File: config.mk
export PLATFORM = ihp-sg13g2
export DESIGN_NAME = rgb_pwm_driver_flat
export DESIGN_NICKNAME = d
export VERILOG_FILES = /design/src/rtl/rgb_pwm_driver_pkg.sv /design/src/rtl/rgb_pwm_driver_if.sv /design/src/rtl/rgb_pwm_driver_channel.sv /design/src/rtl/rgb_pwm_driver.sv /design/src/flat_wrapper.sv
export SDC_FILE = /design/constraint.sdc
export NUM_CORES = 1
export LEC_CHECK = 0
export BUFFER_PORTS_ARGS = -buffer_cell sg13g2_buf_2
export CAP_MARGIN = 40
export CELL_PAD_IN_SITES_DETAIL_PLACEMENT = 0
export CELL_PAD_IN_SITES_GLOBAL_PLACEMENT = 1
export CORE_MARGIN = 25
export CORE_UTILIZATION = 50
export CTS_BUF_LIST = sg13g2_buf_4
export DETAILED_ROUTE_END_ITERATION = 8
export PLACE_DENSITY_LB_ADDON = 0.2
export SLEW_MARGIN = 30
export SYNTH_ARGS = -nofsm -noshare
export SYNTH_HDL_FRONTEND = slang
export SYNTH_SLANG_ARGS = --single-unit
File: constraint.sdc
create_clock -name clk -period 1.88 [get_ports clk]
set_clock_uncertainty 0.2 [all_clocks]
set_input_delay 0.47 -clock clk [delete_from_list [all_inputs] [get_ports clk]]
set_output_delay 0.47 -clock clk [all_outputs]
set_load 0.01 [all_outputs]
File: src/rtl/rgb_pwm_driver_pkg.sv
// rgb_pkg -- shared types and defaults for the RGB PWM LED driver.
//
// Contents:
//   RGB_W         default duty/phase width (8 bits)
//   PRESCALE_DEF  default prescaler terminal count: 12 MHz / 47 / 256 ~= 997 Hz frame
//   rgb_t         packed {r,g,b} colour word, RGB_W bits per channel
package rgb_pkg;

  localparam int RGB_W        = 8;
  localparam int PRESCALE_DEF = 46;

  typedef struct packed {
    logic [RGB_W-1:0] r;
    logic [RGB_W-1:0] g;
    logic [RGB_W-1:0] b;
  } rgb_t;

endpackage

File: src/rtl/rgb_pwm_driver_if.sv
// rgb_pwm_driver_if -- valid/ready colour-word channel into the PWM driver.
//
// Signals:
//   in_valid  producer -> driver  colour word valid
//   in_ready  driver -> producer  driver can accept a colour word
//   in_color  producer -> driver  packed {R,G,B} duty values, PWM_BITS each
// Modports: master (producer side), slave (driver side).
interface rgb_pwm_driver_if #(
  parameter int PWM_BITS = 8
) ();

  logic                    in_valid;
  logic                    in_ready;
  logic [3*PWM_BITS-1:0]   in_color;

  modport master (output in_valid, output in_color, input in_ready);
  modport slave  (input in_valid, input in_color, output in_ready);

endinterface

File: src/rtl/rgb_pwm_driver_channel.sv
// pwm_channel -- one PWM compare stage with a registered active-low output.
//
// Ports:
//   clk, rst  system clock, synchronous active-high reset (output forced to 1 = off)
//   phase_i   current frame phase
//   duty_i    active duty for this channel
//   pwm_o     active-low LED drive, registered one cycle after phase_i
module pwm_channel #(
  parameter int PWM_BITS = 8
) (
  input  logic                clk,
  input  logic                rst,
  input  logic [PWM_BITS-1:0] phase_i,
  input  logic [PWM_BITS-1:0] duty_i,
  output logic                pwm_o
);

  logic pwm_q;

  // Lit (0) while phase < duty, so duty 0 never lights and the last phase
  // of a frame is always dark.
  always_ff @(posedge clk) begin
    if (rst) pwm_q <= 1'b1;
    else     pwm_q <= ~(phase_i < duty_i);
  end

  assign pwm_o = pwm_q;

endmodule

File: src/rtl/rgb_pwm_driver.sv
// rgb_pwm_driver -- three-channel active-low PWM driver for an RGB LED.
//
// Ports:
//   clk          system clock (12 MHz)
//   rst          synchronous active-high reset
//   in_if        rgb_pwm_driver_if.slave: in_valid / in_ready / in_color {R,G,B}
//   frame_start  one-cycle pulse in the cycle the phase counter returns to 0
//   RGB_R/G/B    active-low LED drives (0 = lit)
//
// A colour word is held in a one-entry pending buffer and only moved into the
// active duties at a frame boundary, so a frame never mixes two colours.
//
// Build option: define RGB_PWM_GAMMA_EN to square each duty ((d*d) >> PWM_BITS)
// as it is transferred into the active set; timing is identical either way.
module rgb_pwm_driver
  import rgb_pkg::*;
#(
  parameter int PWM_BITS = 8,
  parameter int PRESCALE = PRESCALE_DEF
) (
  input  logic                  clk,
  input  logic                  rst,
  rgb_pwm_driver_if.slave       in_if,
  output logic                  frame_start,
  output logic                  RGB_R,
  output logic                  RGB_G,
  output logic                  RGB_B
);

  localparam int PS_W = (PRESCALE > 0) ? $clog2(PRESCALE + 1) : 1;

  typedef struct packed {
    logic [PWM_BITS-1:0] r;
    logic [PWM_BITS-1:0] g;
    logic [PWM_BITS-1:0] b;
  } duty_t;

  function automatic logic [PWM_BITS-1:0] gamma(input logic [PWM_BITS-1:0] d);
`ifdef RGB_PWM_GAMMA_EN
    logic [2*PWM_BITS-1:0] sq;
    sq = {{PWM_BITS{1'b0}}, d} * {{PWM_BITS{1'b0}}, d};
    return sq[2*PWM_BITS-1:PWM_BITS];
`else
    return d;
`endif
  endfunction

  logic [PS_W-1:0]     presc_q, presc_d;
  logic [PWM_BITS-1:0] phase_q, phase_d;
  duty_t               act_q, act_d;
  duty_t               pend_q;
  logic                pend_vld_q, pend_vld_d;
  logic                fs_q;
  logic                tick, boundary, accept;

  assign in_if.in_ready = !pend_vld_q && !rst;

  always_comb begin
    tick       = (presc_q == PS_W'(PRESCALE));
    boundary   = tick && (phase_q == '1);
    accept     = in_if.in_valid && in_if.in_ready;
    presc_d    = tick ? '0 : presc_q + 1'b1;
    phase_d    = tick ? phase_q + 1'b1 : phase_q;
    act_d      = act_q;
    pend_vld_d = pend_vld_q;
    if (boundary && pend_vld_q) begin
      act_d.r    = gamma(pend_q.r);
      act_d.g    = gamma(pend_q.g);
      act_d.b    = gamma(pend_q.b);
      pend_vld_d = 1'b0;
    end
    // Accept only happens with the buffer empty, so it never races the
    // transfer above; a word accepted on a boundary waits a full frame.
    if (accept) pend_vld_d = 1'b1;
  end

  always_ff @(posedge clk) begin
    if (rst) begin
      presc_q    <= '0;
      phase_q    <= '0;
      act_q      <= '0;
      pend_vld_q <= 1'b0;
      fs_q       <= 1'b0;
    end else begin
      presc_q    <= presc_d;
      phase_q    <= phase_d;
      act_q      <= act_d;
      pend_vld_q <= pend_vld_d;
      fs_q       <= boundary;
    end
  end

  // Pending data is qualified by pend_vld_q, so it needs no reset.
  always_ff @(posedge clk) begin
    if (accept) pend_q <= duty_t'(in_if.in_color);
  end

  assign frame_start = fs_q;

  pwm_channel #(.PWM_BITS(PWM_BITS)) u_ch_r (
    .clk(clk), .rst(rst), .phase_i(phase_q), .duty_i(act_q.r), .pwm_o(RGB_R)
  );
  pwm_channel #(.PWM_BITS(PWM_BITS)) u_ch_g (
    .clk(clk), .rst(rst), .phase_i(phase_q), .duty_i(act_q.g), .pwm_o(RGB_G)
  );
  pwm_channel #(.PWM_BITS(PWM_BITS)) u_ch_b (
    .clk(clk), .rst(rst), .phase_i(phase_q), .duty_i(act_q.b), .pwm_o(RGB_B)
  );

endmodule

File: src/flat_wrapper.sv
// flat-port wrapper written by rule: the top's interface ports become plain ports
module rgb_pwm_driver_flat import rgb_pkg::*;
#(
  parameter int PWM_BITS = 8,
  parameter int PRESCALE = PRESCALE_DEF
)
  (clk, rst, frame_start, RGB_R, RGB_G, RGB_B, in_if_in_valid, in_if_in_color, in_if_in_ready);
  rgb_pwm_driver_if #(.PWM_BITS(PWM_BITS)) in_if_i ();
  input  logic clk;
  input  logic rst;
  output logic frame_start;
  output logic RGB_R;
  output logic RGB_G;
  output logic RGB_B;
  input wire logic [$bits(in_if_i.in_valid)-1:0] in_if_in_valid;
  input wire logic [$bits(in_if_i.in_color)-1:0] in_if_in_color;
  output wire logic [$bits(in_if_i.in_ready)-1:0] in_if_in_ready;
  assign in_if_i.in_valid = in_if_in_valid;
  assign in_if_i.in_color = in_if_in_color;
  assign in_if_in_ready = in_if_i.in_ready;
  rgb_pwm_driver #(.PWM_BITS(PWM_BITS), .PRESCALE(PRESCALE)) u_core (.clk(clk), .rst(rst), .in_if(in_if_i), .frame_start(frame_start), .RGB_R(RGB_R), .RGB_G(RGB_G), .RGB_B(RGB_B));
endmodule
==> run_results.csv, run 1 <==
group,metric,value,unit
status,outcome,"finished with violations",
status,violations,"fanout limit",
grt,grt_first_pass_wirelength,14.2,mm
pwr,vdd_drop_max,0.00684,V
synthesis,syn-cell-area,5860,sq um
route,post_drt_wl_per_cell,19.5,um
grt,globalRouteOverflowTotal,0,
clocking,numClockSinks,67,
sta,minimum_clock_period,1.69,ns
clocking,cts_tree,"built",
setup_path,cpMostUsedCell,"nand2b_1",
sta,final_min_period_over_clock_period,89.9,%
sta,setup_violations,0,
route,number_of_detailed_routing_iterations_run_before_antenna_repair,4,
setup_path,critical_path_capture_point_type,"flop",
job,max-cap-violations,0,
synthesis,yosysWarnings,1,
setup_path,timing.critical_path.from_type,"flop",
route,detailroute.via_count,2252,
clocking,path_clk_slew,0.04,ns
die,num_tap_cells,0,
die,initial_utilization,51.5,%
sta,slew_at_the_pin_closest_to_its_max_slew_limit,0.227,ns
sta,fmax,0.592,GHz
cells_and_area,post_route_cells_drive_above_1_share,17.2,%
place,gp_congestion,0.449,
die,fp.dieH,158,um
die,core_area,11400,sq um
setup_path,worst_path_largest_cell_delay,0.24,ns
synthesis,average_footprint_of_a_synthesized_cell,19.5,sq um
setup_path,cp_cell_sequence,"nand2b_1, nor4_2, and4_2, and4_1, buf_4, buf_2, nand2b_1, a21oi_2",
sta,slew_headroom,90.9,%
route,detail_route.wirelength,8.62,mm
place,dp_worst_setup_slack,0.132,ns
grt,track_usage,5.17,%
synthesis,synth.largest_area_cell,"dfrbpq_1",
setup_path,crit_path_max_fanout,8,
die,chipWidth,158,um
synthesis,synth.top_cell.area_share,56.0,%
pwr,total_leakage_power,308,nW
pwr,power-per-cell-area,418,nW/um^2
sta,final_critical_path_setup_slack,0.190,ns
setup_path,timing.critical_path.arrival,1.65,ns
setup_path,r2r_setup_slack,0.19,ns
grt,first_global_vias,2411,
die,io_pins,32,
setup_path,timing.critical_path.slowest_stage_cell,"and4_2",
clocking,post_cts_hold_buffer_count,0,
cells_and_area,total_inserted_antenna_cells,0,
synthesis,synth_mux_area_share,7.43,%
synthesis,ys_ff_latch,67,
synthesis,syn_inst,301,
grt,grt_start_max_net_pins,17,
synthesis,synth_comb_area_leader,"simple AND/OR/NAND/NOR gates",
setup_path,setup.worst_path.class,"flop to flop",
synthesis,yosysSeqAreaShare,56.0,%
die,placementRows,28,
sta,final-hold-violation-count,0,
clocking,cts.repair_timing.setup_buffer_count,0,
sta,final_max_slew_viol_count,0,
synthesis,synth.distinct_cells,32,
place,numPortBuffers,31,
synthesis,yosys-top-cells-area,"dfrbpq_1 (56%), mux2_1 (7.4%), nand2b_1 (6.2%)",
clocking,clock_latency,0.29,ns
clocking,clk_path_buf_depth,2,
setup_path,cp.required,1.84,ns
clocking,h_tree_level_count,4,
place,hpwlAfterDp,6.63,mm
cells_and_area,area.growth.synth_to_final,17.7,%
die,die-area,25100,sq um
cells_and_area,final_core_util,60.6,%
clocking,post_cts.resized_instances,0,
sta,fanout_violations,1,
worst_hold_path,worst_hold_path_type,"flop to flop",
pwr,total_power,2.88,mW
synthesis,yosys.area_share.xor_xnor,2.97,%
route,drt-initial-drc-count,91,
cells_and_area,fin_nets,458,
route,post-route-drc-count,0,
synthesis,yosys.area_share.simple,18.4,%
sta,whs,0.0968,ns
clocking,number_of_buffers_created_by_cts,17,
sta,grt_setup_unrepaired,"false",
route,vias_per_cell,5.10,
clocking,cts_root_buffer,"buf_4",
route,ant_nets,0,
grt,number_of_antenna_violations_at_the_first_check_in_global_routing,0,
sta,final.setup.tns,0,ns
synthesis,synth-compound-area-share,9.47,%
==> state kept, by name, indices dropped and copies added, names as in the netlist <==
name / cells
u_core.u_ch_r.pwm_o: 1
u_core.u_ch_b.pwm_o: 1
u_core.phase_q: 8
u_core.presc_q: 6
u_core.act_q: 24
u_core.frame_start: 1
u_core.pend_q: 24
u_core.pend_vld_q: 1
u_core.u_ch_g.pwm_o: 1
==> worst paths after layout <==
kind                     start          endpoint  depth (start not counted)
max          u_core.presc_q[4]  u_core.act_q[21]                          8
min          u_core.pend_q[16]  u_core.act_q[16]                          2
max reg2reg  u_core.presc_q[4]  u_core.act_q[21]                          8
min reg2reg  u_core.pend_q[16]  u_core.act_q[16]                          2
==> cells in the final DEF (no fill, tap or decap), types with 5 or more instances in the layout <==
master    netlist  layout
buf_2           1      35
nand2_1        26      26
xnor2_1         7       7
o21ai_1        10      10
inv_1          10      23
dfrbpq_1       67      67
mux2_1         24      24
a21oi_2        10      10
xor2_1          5       5
tiehi           1      67
buf_4           4      19
a21oi_1        20      20
nor2b_1        11      11
nand2b_1       40      40
nor2_1         19      19
a221oi_1        7       7
buf_1           4      23
nand2_2        10      10
==> critical path, delay by kind of cell (launching register included) <==
| family | cells | cell delay (ns) |
|---|---|---|
| and+or+nand+nor | 5 | 0.84 |
| DFF | 1 | 0.21 |
| AOI/OAI and AO/OA | 1 | 0.05 |
| buffers and inverters | 2 | 0.26 |
==> kinds of logic (layout without fill, tap and decap cells) <==
logic type | Yosys count | in the layout
XOR/XNOR | 12 | 12
AO/OA/AOI/OAI | 50 | 50
flip-flops | 67 | 67
AND/OR/NAND/NOR | 122 | 122
buffers and inverters | 25 | 100
multiplexers | 24 | 24
other | 1 | 67
==> routing by layer <==
metal	track usage, %	wire (um)	vias to the layer above	part of all wire, %
Metal4	0	42	0	0.49
Metal2	13.0	4850	961	56
Metal1	-	-	1271	-
Metal5	0	0	-	0
Metal3	8.22	3720	20	43
==> cells in the mapped netlist, drive strengths merged <==
cell and number:
a21o 2, xnor2 7, a21oi 30, nand3 4, nand2 36, mux2 24, dlygate4sd2 1, nor4 1
inv 10, and4 2, or4 2, and2 1, nand2b 40, nor2b 11, nor2 19, dfrbpq 67
nor3 4, or2 1, tiehi 1, a221oi 7, buf 14, a22oi 1, nand4 1, o21ai 10
xor2 5
==> report_power, final <==
group / internal (mW) / switching, mW
Clock: 0.349 / 0.339
Combinational: 0.0720 / 0.0504
Sequential: 2.03 / 0.0401
==> layout make-up <==
class	instances	area, sq um
clock inverter	13	70.8
timing repair buffer	60	513
sequential	67	3280
tie	67	486
multi-input combinational	208	2250
fill	609	4480
inverter	10	54.4
clock buffer	17	247
==> per-stage QoR <==
| stage | instances | cell area [sq um] |
|---|---|---|
| after floorplan | 367 | 6340 |
| after global placement | 412 | 6570 |
| after detailed placement | 412 | 6570 |
| after CTS | 442 | 6890 |
| after global routing | 442 | 6900 |
| final | 442 | 6900 |
Note: power is estimated with default switching activity, not from simulation.
==> run 2: changes to the inputs <==
--- a/config.mk
+++ b/config.mk
@@ -10,7 +10,7 @@
 export CELL_PAD_IN_SITES_DETAIL_PLACEMENT = 0
 export CELL_PAD_IN_SITES_GLOBAL_PLACEMENT = 1
 export CORE_MARGIN = 25
-export CORE_UTILIZATION = 50
+export CORE_UTILIZATION = 53
 export CTS_BUF_LIST = sg13g2_buf_4
 export DETAILED_ROUTE_END_ITERATION = 8
 export PLACE_DENSITY_LB_ADDON = 0.2
==> constraint.sdc (replaced) <==
create_clock -name clk -period 2.1 [get_ports clk]
set_clock_uncertainty 0.2 [all_clocks]
set_input_delay 0.525 -clock clk [delete_from_list [all_inputs] [get_ports clk]]
set_output_delay 0.525 -clock clk [all_outputs]
set_load 0.01 [all_outputs]
==> run_results.csv, run 2 (synthesis results as in run 1) <==
group,metric,value,unit
status,outcome,"finished with violations",
status,violations,"fanout limit",
grt,grt_first_pass_wirelength,13.7,mm
place,hpwlAfterDp,6.44,mm
route,detailroute.via_count,2159,
clocking,post_cts.resized_instances,0,
route,post-route-drc-count,0,
cells_and_area,fillers,551,
clocking,cts_tree,"built",
clocking,number_of_buffers_created_by_cts,17,
pwr,pwr-share-clk,23.8,%
cells_and_area,top_regs,"u_core.act_q (24), u_core.pend_q (24), u_core.phase_q (8)",
sta,final_critical_path_setup_slack,0.206,ns
grt,track_usage,5.14,%
cells_and_area,final_non_filler_cells,434,
die,num_tap_cells,0,
sta,minimum_clock_period,1.89,ns
route,post_drt_wl_per_cell,19.3,um
pwr,power.combinational.fraction,4.2,%
sta,slew_headroom,88.8,%
clocking,clock_latency,0.28,ns
cells_and_area,commonest_non_fill_non_tap_cells_in_the_layout,"dfrbpq_1 (67), tiehi (67), nand2b_1 (40)",
route,vias_per_cell,4.97,
cells_and_area,multi_input_area,2250,sq um
sta,final-hold-violation-count,0,
cells_and_area,final-seq-area,3280,sq um
clocking,path_clk_slew,0.04,ns
place,numPortBuffers,31,
cells_and_area,fin_nets,450,
worst_hold_path,worst_hold_path_type,"flop to flop",
setup_path,timing.critical_path.arrival,1.85,ns
die,io_pins,32,
grt,number_of_antenna_violations_at_the_first_check_in_global_routing,0,
sta,final_max_slew_viol_count,0,
sta,setup_violations,0,
place,place.detailed.instances,404,
clocking,h_tree_level_count,4,
clocking,cts_root_buffer,"buf_4",
cells_and_area,final_core_util,63.9,%
sta,fanout_violations,1,
route,drt-initial-drc-count,115,
die,core_area,10700,sq um
die,chipWidth,155,um
sta,grt_setup_unrepaired,"false",
die,placementRows,27,
setup_path,cp.required,2.05,ns
die,die-area,24100,sq um
setup_path,crit_path_max_fanout,8,
grt,globalRouteOverflowTotal,0,
place,dp_worst_setup_slack,0.216,ns
die,fp.dieH,155,um
sta,whs,0.0929,ns
cells_and_area,total_inserted_antenna_cells,0,
job,max-cap-violations,0,
pwr,sequential_power_share,72.0,%
route,ant_nets,0,
sta,slew_at_the_pin_closest_to_its_max_slew_limit,0.281,ns
clocking,clk_path_buf_depth,2,
route,detail_route.wirelength,8.38,mm
clocking,cts.repair_timing.setup_buffer_count,0,
pwr,total_leakage_power,268,nW
place,gp_congestion,0.466,
cells_and_area,post_route_cells_drive_above_1_share,16.1,%
sta,fmax,0.528,GHz
clocking,numClockSinks,67,
pwr,vdd_drop_max,0.00383,V
route,number_of_detailed_routing_iterations_run_before_antenna_repair,4,
pwr,switching_fraction_of_total_power,14.7,%
cells_and_area,area.growth.synth_to_final,16.3,%
clocking,post_cts_hold_buffer_count,0,
setup_path,timing.critical_path.from_type,"flop",
sta,final_min_period_over_clock_period,90.2,%
grt,grt_start_max_net_pins,17,
pwr,p_int,2.20,mW
setup_path,critical_path_capture_point_type,"flop",
pwr,total_switching_power,379,uW
sta,final.setup.tns,0,ns
grt,first_global_vias,2216,
setup_path,setup.worst_path.class,"flop to flop",
pwr,power-per-cell-area,378,nW/um^2
die,initial_utilization,54.9,%
==> run 2: path summary, 6_finish.rpt <==
path / startpoint / end / slack [ns] / cells past startpoint
worst max-delay path: u_core.presc_q[1] / u_core.act_q[14] / 0.21 / 8
worst min-delay path: u_core.pend_q[5] / u_core.act_q[5] / 0.09 / 2
worst max register to register: u_core.presc_q[1] / u_core.act_q[14] / 0.21 / 8
worst min register to register: u_core.pend_q[5] / u_core.act_q[5] / 0.09 / 2
==> run 2: final cells by class <==
type | instances | area share (%)
Timing Repair Buffer | 52 | 6.36
Sequential cell | 67 | 48.1
Inverter | 10 | 0.798
Clock inverter | 13 | 1.04
Clock buffer | 17 | 3.62
Tie cell | 67 | 7.13
Multi-Input combinational cell | 208 | 32.9
==> run 2: layer usage <==
metal / GRT usage, % / vias to the layer above / wire (um)
Metal3: 7.60 / 23 / 3330
Metal5: 0 / - / 0
Metal2: 13.7 / 880 / 4950
Metal4: 0 / 0 / 97
Metal1: - / 1256 / -
==> run 2: power groups by stage <==
stage	sequential, mW	clock [mW]	combinational (mW)
2_1_floorplan	1.86	0	0.0819
6_report	1.86	0.613	0.107
5_1_grt	1.86	0.693	0.119
4_1_cts	1.86	0.634	0.107
3_5_place_dp	1.88	0	0.106
3_3_place_gp	1.88	0	0.104
==> run 2: through the flow <==
step	total power [mW]	area, sq um
4_1_cts	2.60	6820
6_report	2.58	6820
2_1_floorplan	1.95	6340
3_3_place_gp	1.98	6500
3_5_place_dp	1.98	6500
5_1_grt	2.68	6820
==> run 2: critical path: stages (launching register included) <==
cell and delay [ns]:
dfrbpq_1 0.23, nand3_1 0.21, nor4_2 0.21, and4_2 0.25
and4_1 0.18, buf_1 0.11, buf_1 0.20, nand2b_1 0.12
a21oi_1 0.06
